[config.mk]
export PLATFORM = ihp-sg13g2
export DESIGN_NAME = riscv_hazard_ctrl
export DESIGN_NICKNAME = d
export VERILOG_FILES = /design/src/rtl/riscv_pkg.sv /design/src/rtl/riscv_hazard_ctrl_scoreboard.sv /design/src/rtl/riscv_hazard_ctrl.sv
export SDC_FILE = /design/constraint.sdc
export NUM_CORES = 1
export LEC_CHECK = 0
export BUFFER_PORTS_ARGS = -buffer_cell sg13g2_buf_1
export CAP_MARGIN = 5
export CORE_ASPECT_RATIO = 1.5
export CORE_MARGIN = 24
export CORE_UTILIZATION = 40
export DETAILED_ROUTE_END_ITERATION = 10
export PLACE_DENSITY = 0.71
export SYNTH_ARGS = -nofsm -noshare
export SYNTH_HDL_FRONTEND = slang
export SYNTH_SLANG_ARGS = --single-unit
export TNS_END_PERCENT = 20
[constraint.sdc]
create_clock -name clk -period 7.9 [get_ports clk]
set_input_delay 0.79 -clock clk [delete_from_list [all_inputs] [get_ports clk]]
set_output_delay 0.79 -clock clk [all_outputs]
set_load 0.02 [all_outputs]
[src/rtl/riscv_pkg.sv]
// Shared definitions for the RV32 issue/hazard controller: register file
// geometry, the 2-bit opcode classes used by the decoder, and the FSM states.
package riscv_pkg;

    localparam int REG_AW = 5;
    localparam int NREG   = 32;

    // Opcode classes seen by the hazard logic
    localparam logic [1:0] ARITH      = 2'd0;
    localparam logic [1:0] LOGICAL    = 2'd1;
    localparam logic [1:0] LOAD_STORE = 2'd2;
    localparam logic [1:0] BRANCH     = 2'd3;

    typedef enum logic {
        RUN   = 1'b0,
        FLUSH = 1'b1
    } state_e;

    // Register-usage flags for one decoded instruction
    typedef struct packed {
        logic use_rs1;
        logic use_rs2;
        logic wr_en;
    } dec_t;

    // Derive register usage from the opcode class. LOAD_STORE is treated as
    // a load here (reads the base register, writes rd); a store needs rs2 and
    // no write, which the decoder must override.
    function automatic dec_t decode_op(input logic [1:0] op);
        dec_t d;
        d = '0;
        case (op)
            ARITH, LOGICAL: d = '{use_rs1: 1'b1, use_rs2: 1'b1, wr_en: 1'b1};
            LOAD_STORE:     d = '{use_rs1: 1'b1, use_rs2: 1'b0, wr_en: 1'b1};
            default:        d = '{use_rs1: 1'b1, use_rs2: 1'b1, wr_en: 1'b0};
        endcase
        return d;
    endfunction

endpackage

[src/rtl/riscv_hazard_ctrl_scoreboard.sv]
// Register scoreboard: one busy bit per architectural register, set when a
// writing instruction issues and cleared when writeback retires it. Provides
// "effective busy" lookups that treat a register retiring this cycle as free.
module riscv_scoreboard
    import riscv_pkg::*;
#(
    parameter int NREG   = riscv_pkg::NREG,
    parameter int REG_AW = riscv_pkg::REG_AW,
    parameter int NRD    = 3
) (
    input  logic                       clk,
    input  logic                       reset,
    input  logic                       clr_en,
    input  logic [REG_AW-1:0]          clr_idx,
    input  logic                       set_en,
    input  logic [REG_AW-1:0]          set_idx,
    input  logic [NRD-1:0][REG_AW-1:0] rd_idx,
    output logic [NRD-1:0]             rd_busy,
    output logic [NREG-1:0]            busy_vec
);

    logic [NREG-1:0] busy_q;
    logic [NREG-1:0] busy_d;
    logic [NREG-1:0] eff_busy;

    generate
        for (genvar gi = 0; gi < NREG; gi++) begin : g_bit
            if (gi == 0) begin : g_x0
                // x0 is hardwired zero and can never be busy
                assign busy_d[gi]   = 1'b0;
                assign eff_busy[gi] = 1'b0;
            end else begin : g_xn
                logic clr_hit;
                logic set_hit;
                assign clr_hit      = clr_en && (clr_idx == REG_AW'(gi));
                assign set_hit      = set_en && (set_idx == REG_AW'(gi));
                // Retiring register is free this cycle (write-through RF)
                assign eff_busy[gi] = busy_q[gi] & ~clr_hit;
                // A new issue to the same register overrides the retire clear
                assign busy_d[gi]   = set_hit | eff_busy[gi];
            end
        end

        for (genvar gi = 0; gi < NRD; gi++) begin : g_rd
            assign rd_busy[gi] = eff_busy[rd_idx[gi]];
        end
    endgenerate

    // Busy-vector state register
    always_ff @(posedge clk or posedge reset) begin
        if (reset) begin
            busy_q <= '0;
        end else begin
            busy_q <= busy_d;
        end
    end

    assign busy_vec = busy_q;

endmodule

[src/rtl/riscv_hazard_ctrl.sv]
// Issue/hazard controller for the 5-stage RV32 pipeline. Stalls decode on
// RAW/WAW hazards against the scoreboard, flushes IF/ID and ID/EX for a fixed
// number of cycles after a taken branch, and counts stall/flush cycles.
module riscv_hazard_ctrl
    import riscv_pkg::*;
#(
    parameter int NREG         = riscv_pkg::NREG,
    parameter int REG_AW       = riscv_pkg::REG_AW,
    parameter int FLUSH_CYCLES = 2,
    parameter int CNT_W        = 32
) (
    input  logic              clk,
    input  logic              reset,
    input  logic              id_valid,
    input  logic [REG_AW-1:0] id_rs1,
    input  logic [REG_AW-1:0] id_rs2,
    input  logic              id_use_rs1,
    input  logic              id_use_rs2,
    input  logic [REG_AW-1:0] id_rd,
    input  logic              id_wr_en,
    input  logic              ex_br_valid,
    input  logic              ex_br_taken,
    input  logic              wb_valid,
    input  logic [REG_AW-1:0] wb_rd,
    output logic              issue,
    output logic              stall,
    output logic              flush,
    output logic [NREG-1:0]   busy_vec,
    output logic [CNT_W-1:0]  stall_cnt,
    output logic [CNT_W-1:0]  flush_cnt
);

    // Cycles spent in FLUSH after the cycle the branch resolves
    localparam logic [2:0] FLUSH_INIT = 3'(FLUSH_CYCLES - 1);

    state_e             state_q, state_d;
    logic [2:0]         fcnt_q, fcnt_d;
    logic [CNT_W-1:0]   stall_cnt_q, stall_cnt_d;
    logic [CNT_W-1:0]   flush_cnt_q, flush_cnt_d;

    logic [2:0][REG_AW-1:0] rd_idx;
    logic [2:0]             rd_busy;
    logic                   hazard;
    logic                   flush_raw;

    assign rd_idx = {id_rd, id_rs2, id_rs1};

    riscv_scoreboard #(
        .NREG   (NREG),
        .REG_AW (REG_AW),
        .NRD    (3)
    ) u_scoreboard (
        .clk      (clk),
        .reset    (reset),
        .clr_en   (wb_valid),
        .clr_idx  (wb_rd),
        .set_en   (issue & id_wr_en),
        .set_idx  (id_rd),
        .rd_idx   (rd_idx),
        .rd_busy  (rd_busy),
        .busy_vec (busy_vec)
    );

    assign hazard = id_valid & ((id_use_rs1 & rd_busy[0]) |
                                (id_use_rs2 & rd_busy[1]) |
                                (id_wr_en   & rd_busy[2]));

    // Flush FSM next state; taken branches during FLUSH cannot be real
    always_comb begin
        state_d   = state_q;
        fcnt_d    = fcnt_q;
        flush_raw = 1'b0;
        case (state_q)
            RUN: begin
                flush_raw = ex_br_valid & ex_br_taken;
                if (flush_raw && (FLUSH_CYCLES > 1)) begin
                    state_d = FLUSH;
                    fcnt_d  = FLUSH_INIT;
                end
            end
            FLUSH: begin
                flush_raw = 1'b1;
                if (fcnt_q <= 3'd1) begin
                    state_d = RUN;
                    fcnt_d  = 3'd0;
                end else begin
                    fcnt_d  = fcnt_q - 3'd1;
                end
            end
            default: begin
                state_d = RUN;
                fcnt_d  = 3'd0;
            end
        endcase
    end

    // Outputs are forced low while reset is held
    assign flush = flush_raw & ~reset;
    assign stall = hazard & ~flush & ~reset;
    assign issue = id_valid & ~hazard & ~flush & ~reset;

    // Saturating performance counter next values
    always_comb begin
        stall_cnt_d = stall_cnt_q;
        flush_cnt_d = flush_cnt_q;
        if (stall && (stall_cnt_q != '1)) stall_cnt_d = stall_cnt_q + CNT_W'(1);
        if (flush && (flush_cnt_q != '1)) flush_cnt_d = flush_cnt_q + CNT_W'(1);
    end

    // FSM and counter registers
    always_ff @(posedge clk or posedge reset) begin
        if (reset) begin
            state_q     <= RUN;
            fcnt_q      <= 3'd0;
            stall_cnt_q <= '0;
            flush_cnt_q <= '0;
        end else begin
            state_q     <= state_d;
            fcnt_q      <= fcnt_d;
            stall_cnt_q <= stall_cnt_d;
            flush_cnt_q <= flush_cnt_d;
        end
    end

    assign stall_cnt = stall_cnt_q;
    assign flush_cnt = flush_cnt_q;

endmodule

==> qor.csv, run 1 <==
stage;metric;value;unit
status;status;finished, violations left;
status;violated checks;fanout limit;
sta;RSZ-0062 raised after global routing;no;
global_routing;initial antenna violation count;0;
drt;vias per inst;6.63;
placed_design;HPWL Detailed;20500;µm
global_routing;GRT busiest layer;Metal2;
clock_tree;CTS resizes;0;
power_and_ir_drop;PwrDens;113;nW/µm²
sta;max-fanout violation count;1;
sta;Final setup viols;0;
drt;Detail Route Antenna Nets;0;
layout;Post-layout nets;844;
worst_setup_path;Required @ worst endpoint;7110;ps
clock_tree;Num CTS Buffers;17;
power_and_ir_drop;static leakage;885;nW
placed_design;routability cong.;0.527;
layout;# diodes;0;
sta;Slew HR;82.6;%
worst_setup_path;R2R cell count;11;
clock_tree;Clock Sinks;99;
placed_design;Post-DP Area;11200;µm²
global_routing;first-pass GRT wire length;38600;µm
layout;share of layout cells above drive strength 1;4.00;%
synth;Synth warnings;1;
placed_design;Port Buffers;126;
synth;FF+latch count, synth;99;
clock_tree;setup bufs post-CTS;0;
worst_setup_path;crit path capture type;output pin;
global_routing;Metal3 global-route usage;10.3;%
synth;post-synthesis sequential area ratio;46.2;%
min_path;hold depth;1;
synth;Synthesized Nets;703;
global_routing;largest net degree at the start of global routing;17;
clock_tree;Hold Buf Count CTS;0;
power_and_ir_drop;Peak VDD IR;1.52;mV
job;maxcap violations;0;
layout;Synth-to-Final Area Change;14.8;%
synth;Mapped Avg Cell Area;15.6;µm²
clock_tree;Clk Latency, worst-skew pair;290;ps
sta;fin. max-slew vios;0;
min_path;min-delay worst type;reg2reg;
clock_tree;Reg clk slew, reported paths;30;ps
sta;Max Clock Skew;4.08;ps
synth;synth cell count leaders;dfrbpq_1 (99), nand3_1 (81), nand2_1 (80);
die;die width;180;µm
layout;fin cells;826;
die;die area;44500;µm²
layout;filler instances;1545;
worst_setup_path;Worst R2R End;stall_cnt[16];
worst_setup_path;r2r startpoint;stall_cnt[0];
global_routing;total track usage;7.60;%
drt;drt first pass iters;4;
die;Die Height;247;µm
drt;final wirelength;25400;µm
die;Site Rows;51;
synth;cell taking the most area after synthesis;dfrbpq_1;
sta;Max Freq;0.266;GHz
clock_tree;CTS tree;built;
synth;Synth cell types;32;
sta;Worst Tran Pin Value;436;ps
worst_setup_path;CP startpoint kind;primary input;
worst_setup_path;flop2flop setup slack;5010;ps
drt;via count;5479;
global_routing;vias in the first global route;5356;
global_routing;Metal4 usage;1.11;%
worst_setup_path;critical path data arrival time;2970;ps
global_routing;remaining global-route overflow;0;
worst_setup_path;crit path max fanout;8;
synth;Synth top area share;46.2;%
clock_tree;Root Buffer;buf_8;
drt;Starting DRT DRC Count;398;
min_path;worst hold start;stall_cnt[20];
synth;Main synth FF type;dfrbpq_1;
global_routing;Metal2 track demand over resource;20.3;%
sta;Final Critical Period;3760;ps
synth;count leader, synth;dfrbpq_1;
synth;Cells after Synth;674;
sta;final hold vios;0;
sta;setup TNS;0;ps
synth;Synth Cell Area;10500;µm²
die;Starting Density;41.3;%
die;Core Footprint;25400;µm²
drt;drt wl/cell;30.7;µm
die;I/O pin count;128;
min_path;hold worst-path end;stall_cnt[20];
die;Taps Inserted;0;
sta;Tcrit/Tclk final;47.6;%
synth;largest cells by area after synthesis;dfrbpq_1 (46%), nand3_1 (7.0%), nand4_1 (5.7%), nand2_1 (5.5%), o21ai_1 (4.7%);
drt;Remaining DRCs;0;
layout;final instance area;12100;µm²
worst_setup_path;Crit Path Category;in2out;
clock_tree;clk buf depth;2;
clock_tree;H-tree depth;4;
placed_design;placed instance count;796;
[power by group]
| part | total, mW | internal (mW) | switching [mW] |
|---|---|---|---|
| Clock | 0.461 | 0.308 | 0.153 |
| Combinational | 0.142 | 0.0464 | 0.0951 |
| Sequential | 0.760 | 0.729 | 0.0312 |
[logic make-up (layout without fill, tap and decap cells)]
family / after synthesis / count (layout) / share of synthesized area, %
AO/OA/AOI/OAI: 85 / 85 / 7.56
XOR/XNOR: 61 / 61 / 8.43
buffers and inverters: 77 / 229 / 6.11
flip-flops: 99 / 99 / 46.2
multiplexers: 8 / 8 / 1.38
other: 1 / 1 / 0.0691
AND/OR/NAND/NOR: 343 / 343 / 30.3
[placed cells by master (no fill, tap or decap)]
cell      instances
and2_1           18
nand2b_1         10
or2_1             1
buf_1           164
nand4_1          55
a21oi_1          23
a221oi_1          3
nor3_1           15
dfrbpq_1         99
and3_1            8
nor3_2            6
and4_2            2
nor2_2            8
nor4_1            6
nor2_1           29
or3_1             1
nor2b_1          12
o21ai_1          55
buf_8             1
tielo             1
a22oi_1           4
xor2_1           27
nand3_1          81
nand3b_1          4
xnor2_1          34
inv_1            48
nand2_1          80
mux2_1            8
and4_1            7
buf_16           16
[cell type report]
| cell class | count | area (µm²) | share of cell area, % |
|---|---|---|---|
| clock buffers | 17 | 749 | 6.21 |
| clock inverters | 13 | 70.8 | 0.586 |
| inverters | 35 | 191 | 1.58 |
| multi-input cells | 497 | 5010 | 41.5 |
| flip-flops and latches | 99 | 4850 | 40.2 |
| tie cells | 1 | 7.26 | 0.0602 |
| repair buffers | 164 | 1190 | 9.86 |
[worst max-delay path by stage]
stage	depth (start not counted)	slack, ps	endpoint	from
6_report	12	4140	stall	wb_rd[1]
5_1_grt	12	3950	stall	wb_rd[1]
4_1_cts	12	4200	stall	wb_rd[1]
3_5_place_dp	12	4210	stall	wb_rd[1]
3_3_place_gp	12	4270	stall	wb_rd[1]
2_1_floorplan	3	4220	stall	reset
[sequential cells by signal, summed over array words and instances, names as in the netlist]
name                   count
u_scoreboard.busy_vec     31
state_q                    1
fcnt_q                     3
stall_cnt                 32
flush_cnt                 32
[per-stage QoR]
step | utilization [%] | power (mW) | worst slack [ps] | hold slack [ps]
after floorplan | - | 0.856 | 4220 | 278
after global placement | 44.2 | 0.908 | 4270 | 276
after detailed placement | 44.2 | 0.909 | 4210 | 281
after CTS | 47.4 | 1.37 | 4200 | 291
after global routing | 47.4 | 1.41 | 3950 | 303
final | 47.4 | 1.36 | 4140 | 286
[routing by layer]
metal	part of all wire, %	vias to the layer above	wire [µm]
Metal1	-	2717	-
Metal2	51	2477	13100
Metal3	40	283	10100
Metal4	8.8	2	2240
Metal5	0.024	-	6
[critical path, stage by stage]
cell      delay [ps]
buf_1            100
buf_1            210
nor2b_1          240
buf_1            200
nand3_1          160
nand4_1          110
nand4_1          110
nor4_1           170
nand2_1           90
a221oi_1         340
nor2_1           270
buf_1            170
No activity file was read; power rests on OpenSTA's default activity.
==> inputs of run 2 (changes only) <==
clock period = 3.57 ns   (was 7.9 ns; I/O delays follow)
==> run 2 against run 1 <==
The flow still finishes with violations (fanout limit). Total power up 120%. Critical path depth unchanged. Largest power group unchanged. Highest routed layer unchanged. Setup slack worse by 3700 ps. Sequential power up 120%. Global-route usage up 0.24 points. First-iteration DRC count up 7.8%. Largest cell class unchanged. Die area unchanged.
==> qor.csv, run 2 (synthesized netlist as in run 1, its figures left out) <==
stage;metric;value;unit;change
status;status;finished, violations left;;
status;violated checks;fanout limit;;
power_and_ir_drop;Peak VDD IR;2.41;mV;+59%
sta;Worst Tran Pin Value;406;ps;-29.7 ps
global_routing;initial antenna violation count;0;;unchanged
clock_tree;Num CTS Buffers;17;;unchanged
drt;drt wl/cell;31.4;µm;+2.4%
drt;final wirelength;26000;µm;+2.5%
global_routing;remaining global-route overflow;0;;unchanged
worst_setup_path;crit path max fanout;8;;unchanged
drt;Metal2 wire length;13300;µm;+1.7%
drt;drt first pass iters;4;;unchanged
worst_setup_path;r2r startpoint;stall_cnt[0];;
die;die width;180;µm;unchanged
drt;Remaining DRCs;0;;unchanged
drt;Metal3 wire length;10400;µm;+3.0%
power_and_ir_drop;Pwr Total;3.02;mW;+120%
placed_design;routability cong.;0.536;;+1.7%
layout;FF/Latch Area;4850;µm²;unchanged
clock_tree;setup bufs post-CTS;0;;unchanged
layout;Post-layout nets;845;;+0.12%
min_path;min-delay worst type;reg2reg;;
die;Core Footprint;25400;µm²;unchanged
global_routing;vias in the first global route;5560;;+3.8%
layout;fin cells;827;;+0.12%
placed_design;placed instance count;797;;+0.13%
clock_tree;Hold Buf Count CTS;0;;unchanged
power_and_ir_drop;sequential fraction of design power;55.8;%;about the same
power_and_ir_drop;Internal Power;2.40;mW;+120%
job;maxcap violations;0;;unchanged
worst_setup_path;Crit Path Category;in2out;;
clock_tree;Clk Latency, worst-skew pair;300;ps;about the same
die;die area;44500;µm²;unchanged
clock_tree;CTS tree;built;;
sta;Tcrit/Tclk final;86.8;%;
layout;Synth-to-Final Area Change;14.9;%;about the same
worst_setup_path;Worst R2R End;stall_cnt[20];;
sta;max-fanout violation count;1;;unchanged
layout;share of layout cells above drive strength 1;4.11;%;+0.12 points
sta;fin. max-slew vios;0;;unchanged
die;Site Rows;51;;unchanged
clock_tree;Reg clk slew, reported paths;30;ps;about the same
die;Die Height;247;µm;unchanged
sta;RSZ-0062 raised after global routing;no;;
sta;final hold vios;0;;unchanged
placed_design;Port Buffers;126;;unchanged
worst_setup_path;crit path capture type;output pin;;
worst_setup_path;launch point of the worst path;wb_rd[1];;
worst_setup_path;flop2flop setup slack;640;ps;-4370 ps
clock_tree;CTS resizes;0;;unchanged
sta;Slew HR;83.8;%;+1.2 points
drt;via count;5618;;+2.5%
worst_setup_path;R2R cell count;11;;unchanged
placed_design;HPWL Detailed;21000;µm;+2.3%
drt;vias per inst;6.79;;+2.4%
drt;Starting DRT DRC Count;429;;+7.8%
layout;filler instances;1495;;-3.2%
sta;Max Freq;0.323;GHz;
power_and_ir_drop;NetSw;0.618;mW;+120%
drt;Metal4 WL;2340;µm;+4.7%
drt;Detail Route Antenna Nets;0;;unchanged
clock_tree;clk buf depth;2;;unchanged
layout;commonest non-fill, non-tap cell in the layout;buf_1;;
power_and_ir_drop;Gate power share;10.4;%;about the same
global_routing;largest net degree at the start of global routing;17;;unchanged
global_routing;first-pass GRT wire length;39900;µm;+3.3%
sta;Final setup viols;0;;unchanged
sta;Hold Slack;287;ps;+0.294 ps
sta;Max Clock Skew;4.43;ps;+0.349 ps
clock_tree;Clock Sinks;99;;unchanged
power_and_ir_drop;Clock power frac;33.8;%;about the same
sta;setup TNS;0;ps;unchanged
die;I/O pin count;128;;unchanged
sta;Final Critical Period;3100;ps;
layout;area occupied by multi-input gates;5010;µm²;unchanged
worst_setup_path;CP startpoint kind;primary input;;
layout;most frequent cells in the layout;buf_1 (164), dfrbpq_1 (99), nand3_1 (81), nand2_1 (80);;
worst_setup_path;critical path data arrival time;2740;ps;-230 ps
power_and_ir_drop;switching share of power;20.5;%;+0.036 points
power_and_ir_drop;PwrDens;250;nW/µm²;+120%
die;Taps Inserted;0;;unchanged
global_routing;total track usage;7.85;%;+0.24 points
die;Starting Density;41.3;%;unchanged
power_and_ir_drop;static leakage;893;nW;+0.87%
clock_tree;H-tree depth;4;;unchanged
worst_setup_path;crit path to;stall;;
worst_setup_path;Required @ worst endpoint;3210;ps;-3900 ps
clock_tree;Root Buffer;buf_8;;
layout;# diodes;0;;unchanged
[run 2: cell count changes in the layout (fill, tap and decap cells not counted)]
cell / before / now
buf_2: 0 / 1
[run 2: stage by stage]
stage / area [µm²] / setup slack [ps] / utilization, %
floorplan: 10500 / 629 / -
global placement: 11300 / 542 / 44.2
detailed placement: 11300 / 462 / 44.2
CTS: 12100 / 529 / 47.5
global route: 12100 / 314 / 47.5
finish: 12100 / 471 / 47.5
[run 2: worst max-delay path, stage by stage]
cell      delay [ps]
buf_1             90
buf_1            200
nor2b_1          240
buf_1            200
nand3_1          200
nand4_1          170
nand4_1          130
nor4_1           240
nand2_1          100
a221oi_1         350
nor2_1           280
buf_1            170
[run 2: cell type report]
class	count	area share (%)
inverters	35	1.58
repair buffers	165	9.93
multi-input cells	497	41.5
flip-flops and latches	99	40.2
tie cells	1	0.0601
clock inverters	13	0.586
clock buffers	17	6.21
[run 2: how the worst min path moves through the flow]
stage,startpoint,to,depth (start not counted)
5_1_grt,flush_cnt[15],flush_cnt[15],1
3_3_place_gp,flush_cnt[16],flush_cnt[16],1
3_5_place_dp,flush_cnt[30],flush_cnt[30],1
2_1_floorplan,fcnt_q[2],fcnt_q[2],1
4_1_cts,flush_cnt[4],flush_cnt[4],1
6_report,flush_cnt[4],flush_cnt[4],1
[run 2: power groups by stage]
stage	Sequential (mW)	Combinational (mW)	Clock [mW]
final	1.68	0.312	1.02
after global routing	1.69	0.346	1.09
after CTS	1.68	0.316	1.05
after detailed placement	1.70	0.314	0
after global placement	1.70	0.313	0
after floorplan	1.73	0.166	0
[run 2: routing by layer]
metal | part of all wire, % | GRT usage, %
Metal5 | 0.027 | 0
Metal4 | 9.0 | 1.04
Metal3 | 40 | 10.7
Metal2 | 51 | 20.9
==> inputs of run 3 (changes only) <==
RECOVER_POWER = 100   (was not set)
==> run 3 against run 2 <==
Global-route usage is the same. Cell area down 0.44%. Clock skew about the same. Non-clock buffer count stayed put. Sequential share of layout area is 0.18 points higher. Combinational power is essentially flat. First-iteration DRC count shrank 5.8%. Core utilization decreased by 0.21 points. The flow still finishes with violations (fanout limit). Sequential power hardly changed.
==> qor.csv, run 3 (synthesized netlist as in run 1, its figures left out) <==
stage;metric;value;unit;change
status;status;finished, violations left;;
status;violated checks;fanout limit;;
power_and_ir_drop;static leakage;895;nW;+0.22%
sta;Tcrit/Tclk final;87.4;%;+0.57 points
sta;setup TNS;0;ps;unchanged
die;I/O pin count;128;;unchanged
drt;drt first pass iters;4;;unchanged
sta;Final setup viols;0;;unchanged
drt;via count;5619;;+0.018%
min_path;worst hold start;flush_cnt[4];;
layout;# diodes;0;;unchanged
job;maxcap violations;0;;unchanged
clock_tree;Reg clk slew, reported paths;30;ps;about the same
sta;RSZ-0062 raised after global routing;no;;
layout;Post-layout nets;845;;unchanged
sta;max-fanout violation count;1;;unchanged
die;die area;44500;µm²;unchanged
clock_tree;Clk Latency, worst-skew pair;290;ps;about the same
layout;Synth-to-Final Area Change;14.4;%;
sta;Max Freq;0.321;GHz;-0.66%
worst_setup_path;Required @ worst endpoint;3210;ps;about the same
layout;final instance area;12000;µm²;-0.44%
sta;fin. max-slew vios;0;;unchanged
layout;fin cells;827;;unchanged
die;Core Footprint;25400;µm²;unchanged
clock_tree;H-tree depth;4;;unchanged
min_path;hold worst-path end;flush_cnt[4];;
worst_setup_path;r2r startpoint;stall_cnt[0];;
drt;Remaining DRCs;0;;unchanged
global_routing;Metal3 global-route usage;10.7;%;unchanged
die;Starting Density;41.3;%;unchanged
placed_design;routability cong.;0.536;;unchanged
global_routing;vias in the first global route;5560;;unchanged
drt;Starting DRT DRC Count;404;;-5.8%
die;Site Rows;51;;unchanged
die;Die Height;247;µm;unchanged
clock_tree;Num CTS Buffers;17;;unchanged
worst_setup_path;launch point of the worst path;wb_rd[1];;
layout;most frequent cells in the layout;buf_1 (164), dfrbpq_1 (99), nand3_1 (81), nand2_1 (80);;
clock_tree;Root Buffer;buf_8;;
layout;filler instances;1501;;+0.40%
worst_setup_path;Worst R2R End;stall_cnt[11];;
worst_setup_path;CP startpoint kind;primary input;;
power_and_ir_drop;Pwr Total;3.01;mW;-0.13%
global_routing;Metal2 track demand over resource;20.9;%;unchanged
layout;FF/Latch Area;4850;µm²;unchanged
global_routing;initial antenna violation count;0;;unchanged
clock_tree;Clock Sinks;99;;unchanged
sta;Worst Tran Pin Value;409;ps;+2.55 ps
sta;Max Clock Skew;4.06;ps;-0.374 ps
global_routing;largest net degree at the start of global routing;17;;unchanged
global_routing;Metal4 usage;1.04;%;unchanged
placed_design;Port Buffers;126;;unchanged
power_and_ir_drop;PwrDens;251;nW/µm²;+0.31%
drt;final wirelength;26000;µm;-0.15%
clock_tree;setup bufs post-CTS;0;;unchanged
placed_design;placed instance count;797;;unchanged
global_routing;total track usage;7.85;%;unchanged
worst_setup_path;Crit Path Category;in2out;;
global_routing;GRT busiest layer;Metal2;;
layout;area occupied by multi-input gates;4960;µm²;-1.1%
clock_tree;CTS tree;built;;
sta;Slew HR;83.7;%;-0.10 points
die;die width;180;µm;unchanged
placed_design;Post-DP Area;11300;µm²;unchanged
clock_tree;CTS resizes;0;;unchanged
global_routing;remaining global-route overflow;0;;unchanged
worst_setup_path;crit path capture type;output pin;;
drt;drt wl/cell;31.4;µm;-0.15%
sta;Final Critical Period;3120;ps;+20.5 ps
sta;final hold vios;0;;unchanged
power_and_ir_drop;Peak VDD IR;2.42;mV;+0.17%
min_path;hold depth;1;;unchanged
drt;Detail Route Antenna Nets;0;;unchanged
die;Taps Inserted;0;;unchanged
layout;share of layout cells above drive strength 1;2.78;%;-1.3 points
placed_design;HPWL Detailed;21000;µm;unchanged
worst_setup_path;crit path max fanout;8;;unchanged
worst_setup_path;R2R cell count;11;;unchanged
min_path;min-delay worst type;reg2reg;;
drt;vias per inst;6.79;;about the same
global_routing;first-pass GRT wire length;39900;µm;unchanged
worst_setup_path;critical path data arrival time;2760;ps;+20 ps
clock_tree;clk buf depth;2;;unchanged
layout;commonest non-fill, non-tap cell in the layout;buf_1;;
clock_tree;Hold Buf Count CTS;0;;unchanged
worst_setup_path;flop2flop setup slack;550;ps;-90 ps
==> run 3: cell types whose count changed in the layout (fill, tap and decap cells not counted) <==
cell,before,now
nor2_1,29,35
nor2_2,8,2
nor3_1,15,19
nor3_2,6,2
and4_1,7,8
and4_2,2,1
==> run 3: per-layer routing <==
| layer | up-vias | wire (µm) |
|---|---|---|
| Metal5 | - | 17 |
| Metal4 | 4 | 2270 |
| Metal3 | 308 | 10300 |
| Metal2 | 2588 | 13300 |
| Metal1 | 2719 | - |
==> run 3: critical path, stage by stage <==
cell and delay [ps]:
buf_1 100, buf_1 200, nor2b_1 240, buf_1 210, nand3_1 210, nand4_1 180
nand4_1 130, nor4_1 250, nand2_1 100, a221oi_1 350, nor2_1 270, buf_1 170
==> run 3: power by group <==
| group | total, mW | switching [mW] | internal, mW |
|---|---|---|---|
| Sequential | 1.68 | 0.0708 | 1.61 |
| Clock | 1.02 | 0.338 | 0.681 |
| Combinational | 0.309 | 0.206 | 0.103 |
| Total | 3.01 | 0.615 | 2.40 |
==> run 3: cell type report <==
cell class	instances	area share (%)
sequential	99	40.3
clock buffer	17	6.23
multi-input combinational	497	41.2
clock inverter	13	0.589
timing repair buffer	165	9.98
tie	1	0.0604
inverter	35	1.58
==> run 3: how the worst max path moves through the flow <==
stage | end | slack, ps
final | stall | 450
after global routing | stall_cnt[14] | 240
after CTS | stall | 530
after detailed placement | u_scoreboard.busy_vec[10] | 460
after global placement | u_scoreboard.busy_vec[9] | 540
after floorplan | stall_cnt[5] | 630
==> run 3: metrics by stage <==
| stage | setup slack, ps | hold slack (ps) | utilization [%] |
|---|---|---|---|
| CTS | 529 | 291 | 47.5 |
| floorplan | 629 | 278 | - |
| detailed placement | 462 | 280 | 44.2 |
| finish | 450 | 287 | 47.2 |
| global route | 241 | 301 | 47.2 |
| global placement | 542 | 276 | 44.2 |
